--- config.mk ---
export PLATFORM = asap7
export DESIGN_NAME = comparador_serial_izq_der
export DESIGN_NICKNAME = d
export VERILOG_FILES = /design/src/rtl/comparador_serial_izq_der.sv
export SDC_FILE = /design/constraint.sdc
export NUM_CORES = 1
export LEC_CHECK = 0
export ABC_AREA = 1
export BUFFER_PORTS_ARGS = -buffer_cell BUFx2_ASAP7_75t_R
export CORE_MARGIN = 0.75
export CORE_UTILIZATION = 56
export CORNER = WC
export CTS_CLUSTER_DIAMETER = 8
export DETAILED_ROUTE_END_ITERATION = 12
export MAX_ROUTING_LAYER = M5
export PLACE_DENSITY = 0.83
export SLEW_MARGIN = 20
export SYNTH_ARGS = -nofsm -noshare
export SYNTH_HDL_FRONTEND = slang
export SYNTH_SLANG_ARGS = --single-unit
--- constraint.sdc ---
# times in ps, capacitances in fF
create_clock -name clk -period 400 [get_ports clk]
set_input_delay 60 -clock clk [delete_from_list [all_inputs] [get_ports clk]]
set_output_delay 60 -clock clk [all_outputs]
set_load 2 [all_outputs]
--- src/rtl/comparador_serial_izq_der.sv ---
// -----------------------------------------------------------------------------
// comparador_serial_izq_der
// Bit-serial magnitude comparator. A single left-to-right iterative cell is
// reused in time: operands A and B are scanned MSB-first, one bit per clock,
// while the comparison state {p,q} is tracked. After the scan, the relation
// selected by modo is registered on Zout and done pulses for one cycle.
//
// {p,q} encoding: 00 none, 01 equal so far, 10 A>B, 11 A<B.
// modo: 00 A==B, 01 A>B, 10 A<B, 11 A>=B.
//
// Ports:
//   clk    in   system clock, rising edge
//   rst_n  in   asynchronous active-low reset
//   start  in   comparison request, sampled only while idle
//   A, B   in   WIDTH-bit operands, captured on accepted start
//   modo   in   2-bit relation select, captured on accepted start
//   busy   out  high while scanning bits
//   done   out  one-cycle pulse, Zout/pout/qout valid
//   pout   out  comparison state bit p
//   qout   out  comparison state bit q
//   Zout   out  relation result for the captured modo
//
// Optional build macro: COMPARADOR_SALIDA_TEMPRANA_EN
//   When defined, the scan stops as soon as the relation is decided
//   (first differing bit) instead of walking every remaining bit.
// -----------------------------------------------------------------------------
module comparador_serial_izq_der #(
    parameter  int WIDTH = 8,
    localparam int IDXW  = $clog2(WIDTH)
) (
    input  logic             clk,
    input  logic             rst_n,
    input  logic             start,
    input  logic [WIDTH-1:0] A,
    input  logic [WIDTH-1:0] B,
    input  logic [1:0]       modo,
    output logic             busy,
    output logic             done,
    output logic             pout,
    output logic             qout,
    output logic             Zout
);

    typedef enum logic [1:0] {
        IDLE = 2'd0,
        SCAN = 2'd1,
        FIN  = 2'd2
    } estado_t;

    localparam logic [1:0] PQ_NONE = 2'b00;
    localparam logic [1:0] PQ_EQ   = 2'b01;
    localparam logic [1:0] PQ_GT   = 2'b10;
    localparam logic [1:0] PQ_LT   = 2'b11;

    localparam logic [IDXW-1:0] IDX_LAST = IDXW'(WIDTH - 1);

    // Relation selected by modo, evaluated on the final {p,q}.
    function automatic logic f_relacion(input logic [1:0] m, input logic [1:0] pq);
        logic r;
        case (m)
            2'b00:   r = (pq == PQ_EQ);
            2'b01:   r = (pq == PQ_GT);
            2'b10:   r = (pq == PQ_LT);
            2'b11:   r = (pq == PQ_EQ) || (pq == PQ_GT);
            default: r = 1'b0;
        endcase
        return r;
    endfunction

    estado_t          state_q, state_d;
    logic [1:0]       pq_q, pq_d;
    logic [IDXW-1:0]  idx_q, idx_d;
    logic [WIDTH-1:0] a_q, a_d;
    logic [WIDTH-1:0] b_q, b_d;
    logic [1:0]       modo_q, modo_d;
    logic             zout_q, zout_d;
    logic             busy_q, busy_d;
    logic             done_q, done_d;
    logic             bit_a_s, bit_b_s;

    // Next-state, datapath and output decode.
    always_comb begin
        state_d = state_q;
        pq_d    = pq_q;
        idx_d   = idx_q;
        a_d     = a_q;
        b_d     = b_q;
        modo_d  = modo_q;
        zout_d  = zout_q;
        bit_a_s = 1'b0;
        bit_b_s = 1'b0;

        case (state_q)
            IDLE: begin
                if (start) begin
                    a_d     = A;
                    b_d     = B;
                    modo_d  = modo;
                    pq_d    = PQ_EQ;
                    idx_d   = IDX_LAST;
                    state_d = SCAN;
                end else begin
                    state_d = IDLE;
                end
            end
            SCAN: begin
                bit_a_s = a_q[idx_q];
                bit_b_s = b_q[idx_q];
                // Only the "equal so far" state can move; decided states absorb.
                if ((pq_q == PQ_EQ) && bit_a_s && !bit_b_s) begin
                    pq_d = PQ_GT;
                end else if ((pq_q == PQ_EQ) && !bit_a_s && bit_b_s) begin
                    pq_d = PQ_LT;
                end else begin
                    pq_d = pq_q;
                end
                if (idx_q == '0) begin
                    state_d = FIN;
                end else begin
                    idx_d   = idx_q - IDXW'(1);
                    state_d = SCAN;
                end
`ifdef COMPARADOR_SALIDA_TEMPRANA_EN
                // Once decided, remaining bits cannot change the outcome.
                if ((pq_d == PQ_GT) || (pq_d == PQ_LT)) begin
                    state_d = FIN;
                end else begin
                    state_d = state_d;
                end
`endif
            end
            FIN: begin
                zout_d  = f_relacion(modo_q, pq_q);
                idx_d   = '0;
                state_d = IDLE;
            end
            default: begin
                state_d = IDLE;
            end
        endcase

        // Registered status: busy tracks the scan, done follows the FIN cycle
        // so it lines up with the freshly registered Zout.
        busy_d = (state_d == SCAN);
        done_d = (state_q == FIN);
    end

    // State and datapath registers.
    always_ff @(posedge clk or negedge rst_n) begin
        if (!rst_n) begin
            state_q <= IDLE;
            pq_q    <= PQ_NONE;
            idx_q   <= '0;
            a_q     <= '0;
            b_q     <= '0;
            modo_q  <= 2'b00;
            zout_q  <= 1'b0;
            busy_q  <= 1'b0;
            done_q  <= 1'b0;
        end else begin
            state_q <= state_d;
            pq_q    <= pq_d;
            idx_q   <= idx_d;
            a_q     <= a_d;
            b_q     <= b_d;
            modo_q  <= modo_d;
            zout_q  <= zout_d;
            busy_q  <= busy_d;
            done_q  <= done_d;
        end
    end

    assign busy = busy_q;
    assign done = done_q;
    assign pout = pq_q[1];
    assign qout = pq_q[0];
    assign Zout = zout_q;

endmodule

==> reports/qor.csv, run 1 <==
metric,value,unit
cell internal pwr,0.213,mW
CTS root buf,BUFx2,
M4 Resource Use GR,1.58,%
H-tree depth,1,
Clock transition at path regs,69,ps
min-delay worst type,in -> async,
wire length of the first global-routing pass,588,um
combinational share of power,56.2,%
CP most frequent cell,NAND2x1,
Fin Setup TNS,0,ps
Post-layout nets,239,
Leak,222,nW
max incr delay on CP,101,ps
Max Clk Rate,2690,MHz
max_cap viols,0,
Psw,0.155,mW
Core ar.,36.6,sq um
final setup vio count,0,
M3 Use GR,16.8,%
final hold vios,0,
number of I/O port buffers,25,
Slew Limit Headroom,46.2,%
CTS Sinks,27,
M2 Resource Use GR,16.3,%
fin. max-slew vios,0,
worst vdd ir,4840,uV
area of the mapped netlist,21.5,sq um
TritonCTS clock tree,done,
crit path kind,reg -> reg,
status,"complete, no violations",
RSZ-0062 raised after global routing,false,
"Seq/Total Area, Yosys",47.6,%
Mapped Cells,146,
later-pin clock latency in the skew report,76,ps
Ant. Diodes,0,
full die area,59.2,sq um
DRT iter0 DRCs,30,
drc violations,0,
"Slowest-stage cell, CP",DFFASRHQNx1,
Cell Pwr Density,13600,mW/mm^2
Row Count,22,
chain of cells forming the critical path,BUFx3 > INVx3 > NAND2x1 > AOI21x1 > NAND2x1 > NAND2x1 > NOR2x1 > OAI21x1 > AOI21x1,
Inserted Clock Buffers,3,
Detail Route Antenna Nets,0,
Detailed Place HPWL,252,um
maximum clock path buffer count,2,
Critical Path Sink Type,flip-flop,
num ports,26,
Chip Width,7.70,um
gr ovfl total,0,
Seq cells post-synth,27,
postcts setup bufs,0,
Syn. warnings,1,
die height,7.70,um
Worst Skew,8.05,ps
Final min period,372,ps
Switching Share,42.1,%
DR WL/cell,1.30,um
Final Cycle Share,92.9,%
vias in the first global route,1468,
Cell variety after synth,25,
synth-to-layout area growth,25.4,%
Initial Utilization,58.8,%
Final GP Congestion,0.502,
critical path launch point type,flip-flop,
sequential share of power,34.9,%
Total Routing Usage GR,10.2,%
actual slew at the worst max-slew pin,172,ps
syn avg cell area,0.147,sq um
WP data arrival,418,ps
Routed WL,339,um
worst endpoint required time,446,ps
most used routing layer,M3,
vias,1439,
pin count of the biggest net entering global routing,39,
post-layout util,73.8,%
drt via density,5.51,
router iterations before antenna repair,3,
Clk network pwr share,8.9,%
share of cells above drive strength 1,30.9,%
crit-path max FO,9,
logic make-up (layout without fill, tap and decap cells):
| logic type | Yosys count | after routing | share of synthesized area [%] |
|---|---|---|---|
| AO/OA/AOI/OAI | 47 | 47 | 23.5 |
| XOR/XNOR | 1 | 1 | 0.746 |
| buffers and inverters | 23 | 68 | 8.20 |
| flip-flops | 27 | 27 | 47.6 |
| other | 1 | 27 | 0.203 |
| AND/OR/NAND/NOR | 47 | 47 | 19.7 |
per-layer routing:
layer	vias to the layer above	routed length, um
M1	587	-
M2	778	126
M3	56	180
M4	18	16
M5	0	16
M6	0	0
M7	-	0
Yosys cell counts (all sizes together):
library cell	count	share of area [%]
AND2	3	1.2
OA21	1	0.47
XOR2	1	0.75
OR3	2	0.81
AND3	4	1.7
DFFASRHQN	27	48
INV	16	3.7
AO21	20	8.2
AO22	4	2.6
NOR2	24	10
OAI21	5	2.7
TIEHI	1	0.20
BUF	7	4.5
AOI22	2	1.4
NAND2	14	6.0
AOI21	15	8.1
area by class of cell:
cell class,count,area (sq um)
Multi-Input combinational cell,95,9.46
Tap cell,44,1.28
Timing Repair Buffer,48,3.60
Clock buffer,4,0.423
Sequential cell,27,10.2
Tie cell,27,1.18
Fill cell,198,9.59
Inverter,16,0.787
cells in the final DEF (no fill, tap or decap), drive strengths merged:
master	n
AO22	4
AOI22	2
NAND2	14
BUF	52
OA21	1
AND2	3
AO21	20
OR3	2
NOR2	24
AOI21	15
AND3	4
TIEHI	27
XOR2	1
OAI21	5
INV	16
DFFASRHQN	27
registers in the layout, indices dropped and copies added (netlist names):
name / count
a_q: 8
state_q: 2
b_q: 8
idx_q: 3
done: 1
modo_q: 2
pq_q: 2
Zout: 1
repair_timing:
action	in CTS	in global routing
hold buffers	11	7
endpoints found under the hold margin	11	7
resized for setup	0	1
endpoints found under the setup margin	0	2
path summary, 6_finish.rpt:
kind | cells after the start | startpoint | slack (ps) | endpoint
hold reg to reg | 1 | pq_q[0] | 85 | pq_q[0]
min in group clk | 3 | A[6] | 26 | a_q[6]
max in group asynchronous | 1 | rst_n | 356 | b_q[6]
setup reg to reg | 9 | idx_q[0] | 28 | pq_q[1]
hold / removal | 1 | rst_n | 1 | a_q[4]
setup / recovery | 9 | idx_q[0] | 28 | pq_q[1]
stage by stage:
step / area (sq um) / power (mW) / std cells / worst slack, ps / hold WS (ps)
final: 27.0 / 0.368 / 261 / 28.4 / 1.22
after global routing: 27.0 / 0.385 / 261 / 10.0 / 4.59
after CTS: 26.4 / 0.367 / 254 / 11.4 / 0.146
after detailed placement: 25.2 / 0.334 / 239 / 23.0 / 85.9
after global placement: 25.2 / 0.330 / 239 / 35.7 / 84.7
after floorplan: 22.6 / 0.319 / 172 / 54.6 / 31.8
power by group through the flow:
stage / clock network (mW) / registers (mW) / logic (mW)
3_5_place_dp: 0 / 0.130 / 0.204
3_3_place_gp: 0 / 0.130 / 0.200
4_1_cts: 0.0329 / 0.129 / 0.206
5_1_grt: 0.0347 / 0.131 / 0.219
6_report: 0.0326 / 0.129 / 0.207
2_1_floorplan: 0 / 0.130 / 0.190
worst max-delay path: cells and delay by family (launching register included):
family                 cells  cell delay (ps)
AOI/OAI and AO/OA          3               66
buffers and inverters      2               78
DFF                        1              101
and+or+nand+nor            4               95
(Power assumes the default switching activity.)
==> run 2: changes to the inputs <==
- BUFFER_PORTS_ARGS: -buffer_cell BUFx2_ASAP7_75t_R -> -buffer_cell BUFx3_ASAP7_75t_R
- SLEW_MARGIN: 20 -> 0
- clock period: 400 -> 380 ps (I/O delays scaled with it)
==> reports/qor.csv, run 2 (synthesis gave the netlist of run 1 again) <==
metric,value,unit
CTS Sinks,27,
Tot Pwr,0.393,mW
Final GP Congestion,0.497,
Ant. Diodes,0,
final setup vio count,0,
status,"complete, no violations",
vias,1425,
Worst R2R Path Depth,8,
die height,7.70,um
drt via density,5.32,
vias in the first global route,1393,
Chip Width,7.70,um
TritonCTS clock tree,done,
Fin Setup TNS,0,ps
worst endpoint required time,426,ps
H-tree depth,1,
final instance area,27.8,sq um
DR WL/cell,1.24,um
drc violations,0,
placed instance area,25.7,sq um
Detailed Place HPWL,253,um
register area,10.2,sq um
Detail Route Antenna Nets,0,
worst vdd ir,4580,uV
wire length of the first global-routing pass,581,um
later-pin clock latency in the skew report,75,ps
Clock transition at path regs,66,ps
maximum clock path buffer count,2,
Worst Setup EP,pq_q[1],
min-delay worst type,in -> async,
synth-to-layout area growth,29.5,%
most used routing layer,M2,
M3 Use GR,16.5,%
fin. max-slew vios,0,
reg-to-reg startpoint,idx_q[0],
full die area,59.2,sq um
Final Cycle Share,95.9,%
r2r endpoint,pq_q[1],
M4 Resource Use GR,1.51,%
"commonest non-fill, non-tap cell in the layout",BUFx2,
Leak,242,nW
Post-layout nets,246,
Total Routing Usage GR,10.2,%
Max Clk Rate,2740,MHz
crit-path max FO,7,
number of I/O port buffers,25,
M2 Resource Use GR,16.9,%
most frequent cells in the layout,"BUFx2, DFFASRHQNx1, TIEHIx1, BUFx3, NOR2x1",
RSZ-0062 raised after global routing,false,
critical path launch point type,flip-flop,
area of the multi-input gates,9.46,sq um
chain of cells forming the critical path,BUFx3 > AOI21x1 > OAI21x1 > NAND2x1 > NAND2x1 > NOR2x1 > OAI21x1 > AOI21x1,
Worst Skew,7.34,ps
Core ar.,36.6,sq um
Slew Limit Headroom,62.7,%
"Slowest-stage cell, CP",DFFASRHQNx1,
Inserted Clock Buffers,3,
max incr delay on CP,115,ps
num ports,26,
WP data arrival,410,ps
post-layout util,76.2,%
max_cap viols,0,
Final min period,364,ps
router iterations before antenna repair,3,
gr ovfl total,0,
share of cells above drive strength 1,33.0,%
Initial Utilization,58.8,%
# fillers,197,
CTS root buf,BUFx2,
top flop regs,"a_q (8), b_q (8), idx_q (3)",
Routed WL,332,um
actual slew at the worst max-slew pin,119,ps
hold_ws,3.01,ps
Setup crit start,idx_q[0],
Cell Pwr Density,14100,mW/mm^2
crit path kind,reg -> reg,
DRT iter0 DRCs,32,
pin count of the biggest net entering global routing,39,
Row Count,22,
Critical Path Sink Type,flip-flop,
final hold vios,0,
R2R setup slack,16,ps
==> run 2: changes by cell type in the layout (fill, tap and decap cells not counted), sizes merged <==
| cell | before | now |
|---|---|---|
| BUF | 52 | 59 |
==> run 2: power by group <==
group	internal, mW	leakage [nW]	switching, mW	total, mW
logic	0.110	175	0.120	0.230
clock network	0.00839	3.77	0.0186	0.0270
registers	0.110	63.3	0.0257	0.136
==> run 2: worst min path at each step <==
| stage | to | slack, ps | depth (start not counted) |
|---|---|---|---|
| floorplan | Zout | 29 | 0 |
| global placement | a_q[3] | 79 | 1 |
| detailed placement | a_q[3] | 80 | 1 |
| CTS | pq_q[0] | 3 | 2 |
| global route | Zout | 0.9 | 2 |
| finish | a_q[3] | 3 | 2 |
==> run 2: layer usage <==
| layer | vias up | share of wire, % | wire length (um) |
|---|---|---|---|
| M2 | 747 | 36 | 119 |
| M1 | 601 | - | - |
| M7 | - | 0 | 0 |
| M3 | 59 | 52 | 171 |
| M4 | 18 | 7.5 | 25 |
| M5 | 0 | 4.8 | 16 |
| M6 | 0 | 0 | 0 |
==> run 2: worst max-delay path, delay by kind of cell (launching register included) <==
family,cells,cell delay [ps]
AOI/OAI and AO/OA,4,92
buffers and inverters,1,51
DFF,1,115
and+or+nand+nor,3,76
==> run 2: through the flow <==
stage               cells  setup WS (ps)
global placement      240           16.6
global route          268           2.91
finish                268           15.6
CTS                   263           2.11
detailed placement    240           11.7
floorplan             172           34.6
==> run 2: final cells by class <==
cell class / instances / area share (%)
Clock buffer: 4 / 1.05
Inverter: 16 / 2.83
Multi-Input combinational cell: 95 / 34.0
Sequential cell: 27 / 36.8
Tap cell: 44 / 4.61
Tie cell: 27 / 4.24
Timing Repair Buffer: 55 / 16.5
==> run 2: timing repair <==
action | 4_1_cts | 5_1_grt
setup buffers | 0 | 5
resized for setup | 1 | 1
hold buffers | 19 | 0
endpoints found under the setup margin | 1 | 2
endpoints found under the hold margin | 45 | 0
==> run 3: changes to the inputs <==
==> constraint.sdc (replaced) <==
# times in ps, capacitances in fF
create_clock -name clk -period 380 [get_ports clk]
set_input_delay 19 -clock clk [delete_from_list [all_inputs] [get_ports clk]]
set_output_delay 19 -clock clk [all_outputs]
set_load 2 [all_outputs]
==> reports/qor.csv, run 3 (synthesis gave the netlist of run 1 again) <==
metric,value,unit
Post-layout nets,265,
"commonest non-fill, non-tap cell in the layout",BUFx2,
later-pin clock latency in the skew report,75,ps
fin. max-slew vios,0,
final setup vio count,0,
DRT iter0 DRCs,28,
Switching Share,41.7,%
placed instance area,25.7,sq um
crit-path max FO,7,
Max Clk Rate,2730,MHz
Final GP Congestion,0.497,
RSZ-0062 raised after global routing,false,
CTS Sinks,27,
DR WL/cell,1.27,um
CTS root buf,BUFx2,
combinational share of power,58.9,%
final hold vios,0,
crit path kind,reg -> reg,
Clk network pwr share,6.8,%
Row Count,22,
vias in the first global route,1549,
vias,1558,
actual slew at the worst max-slew pin,176,ps
drt via density,5.43,
Clock transition at path regs,66,ps
Detail Route Antenna Nets,0,
WP data arrival,412,ps
Slew Limit Headroom,44.9,%
Inserted Clock Buffers,3,
Total Routing Usage GR,11.1,%
Ant. Diodes,0,
Critical Path Sink Type,flip-flop,
share of cells above drive strength 1,38.3,%
num ports,26,
Routed WL,365,um
pin count of the biggest net entering global routing,39,
die height,7.70,um
full die area,59.2,sq um
most frequent cells in the layout,"BUFx2, DFFASRHQNx1, TIEHIx1, BUFx3, NOR2x1",
hold_ws,5.77,ps
H-tree depth,1,
worst endpoint required time,426,ps
max_cap viols,0,
cell internal pwr,0.231,mW
final instance area,29.2,sq um
router iterations before antenna repair,4,
Detailed Place HPWL,253,um
Leak,260,nW
Final min period,367,ps
wire length of the first global-routing pass,636,um
drc violations,0,
Core ar.,36.6,sq um
Fin Setup TNS,0,ps
top flop regs,"a_q (8), b_q (8), idx_q (3)",
Initial Utilization,58.8,%
number of I/O port buffers,25,
min-delay worst type,in -> async,
critical path launch point type,flip-flop,
maximum clock path buffer count,2,
TritonCTS clock tree,done,
Psw,0.165,mW
Worst Skew,7.65,ps
Final Cycle Share,96.5,%
sequential share of power,34.4,%
Cell Pwr Density,13600,mW/mm^2
Chip Width,7.70,um
gr ovfl total,0,
status,"complete, no violations",
worst vdd ir,4840,uV
synth-to-layout area growth,35.9,%
run 3: changes by cell type in the layout (fill, tap and decap cells not counted):
| cell | change |
|---|---|
| BUFx2 | +19 |
run 3: layout make-up:
cell class	count	area, sq um
Sequential cell	27	10.2
Multi-Input combinational cell	95	9.46
Fill cell	175	7.33
Timing Repair Buffer	74	5.99
Tap cell	44	1.28
Tie cell	27	1.18
Inverter	16	0.787
Clock buffer	4	0.292
run 3: critical path: stages, from the launching register on:
cell and delay, ps:
DFFASRHQNx1 117, BUFx3 52, AOI21x1 25, OAI21x1 28, NAND2x1 27, NAND2x1 21
NOR2x1 27, OAI21x1 21, AOI21x1 19
run 3: power by group through the flow:
| stage | clock, mW | sequential [mW] | combinational [mW] |
|---|---|---|---|
| 5_1_grt | 0.0291 | 0.139 | 0.247 |
| 6_report | 0.0269 | 0.136 | 0.234 |
| 2_1_floorplan | 0 | 0.136 | 0.199 |
| 3_3_place_gp | 0 | 0.138 | 0.213 |
| 3_5_place_dp | 0 | 0.139 | 0.217 |
| 4_1_cts | 0.0276 | 0.137 | 0.224 |
run 3: routing by layer:
layer / track usage (%) / routed length [um] / up-vias
M7: - / 0 / -
M6: - / 0 / 0
M5: 3.57 / 16 / 0
M4: 1.51 / 21 / 20
M3: 18.8 / 198 / 62
M2: 17.4 / 128 / 837
M1: - / - / 639
run 3: timing repair:
item	4_1_cts	5_1_grt
hold endpoints to repair	45	0
setup buffers	0	5
endpoints found under the setup margin	1	2
hold buffers	38	0
gates resized for setup	1	1
run 3: final timing paths:
| kind | startpoint | end | slack [ps] | cells after the start |
|---|---|---|---|---|
| max reg2reg | idx_q[0] | pq_q[1] | 13 | 8 |
| max in group asynchronous | rst_n | b_q[5] | 329 | 3 |
| min in group clk | A[4] | a_q[4] | 11 | 4 |
| max | idx_q[0] | pq_q[1] | 13 | 8 |
| min | rst_n | modo_q[1] | 6 | 3 |
| min reg2reg | pq_q[0] | pq_q[0] | 85 | 1 |
run 3: metrics by stage:
step | std cells | util (%) | setup slack, ps | power, mW
after floorplan | 172 | - | 34.6 | 0.336
after global placement | 240 | 70.2 | 16.6 | 0.352
after detailed placement | 240 | 70.2 | 11.7 | 0.356
after CTS | 282 | 78.7 | 2.11 | 0.388
after global routing | 287 | 79.9 | 0.912 | 0.415
final | 287 | 79.9 | 13.4 | 0.397
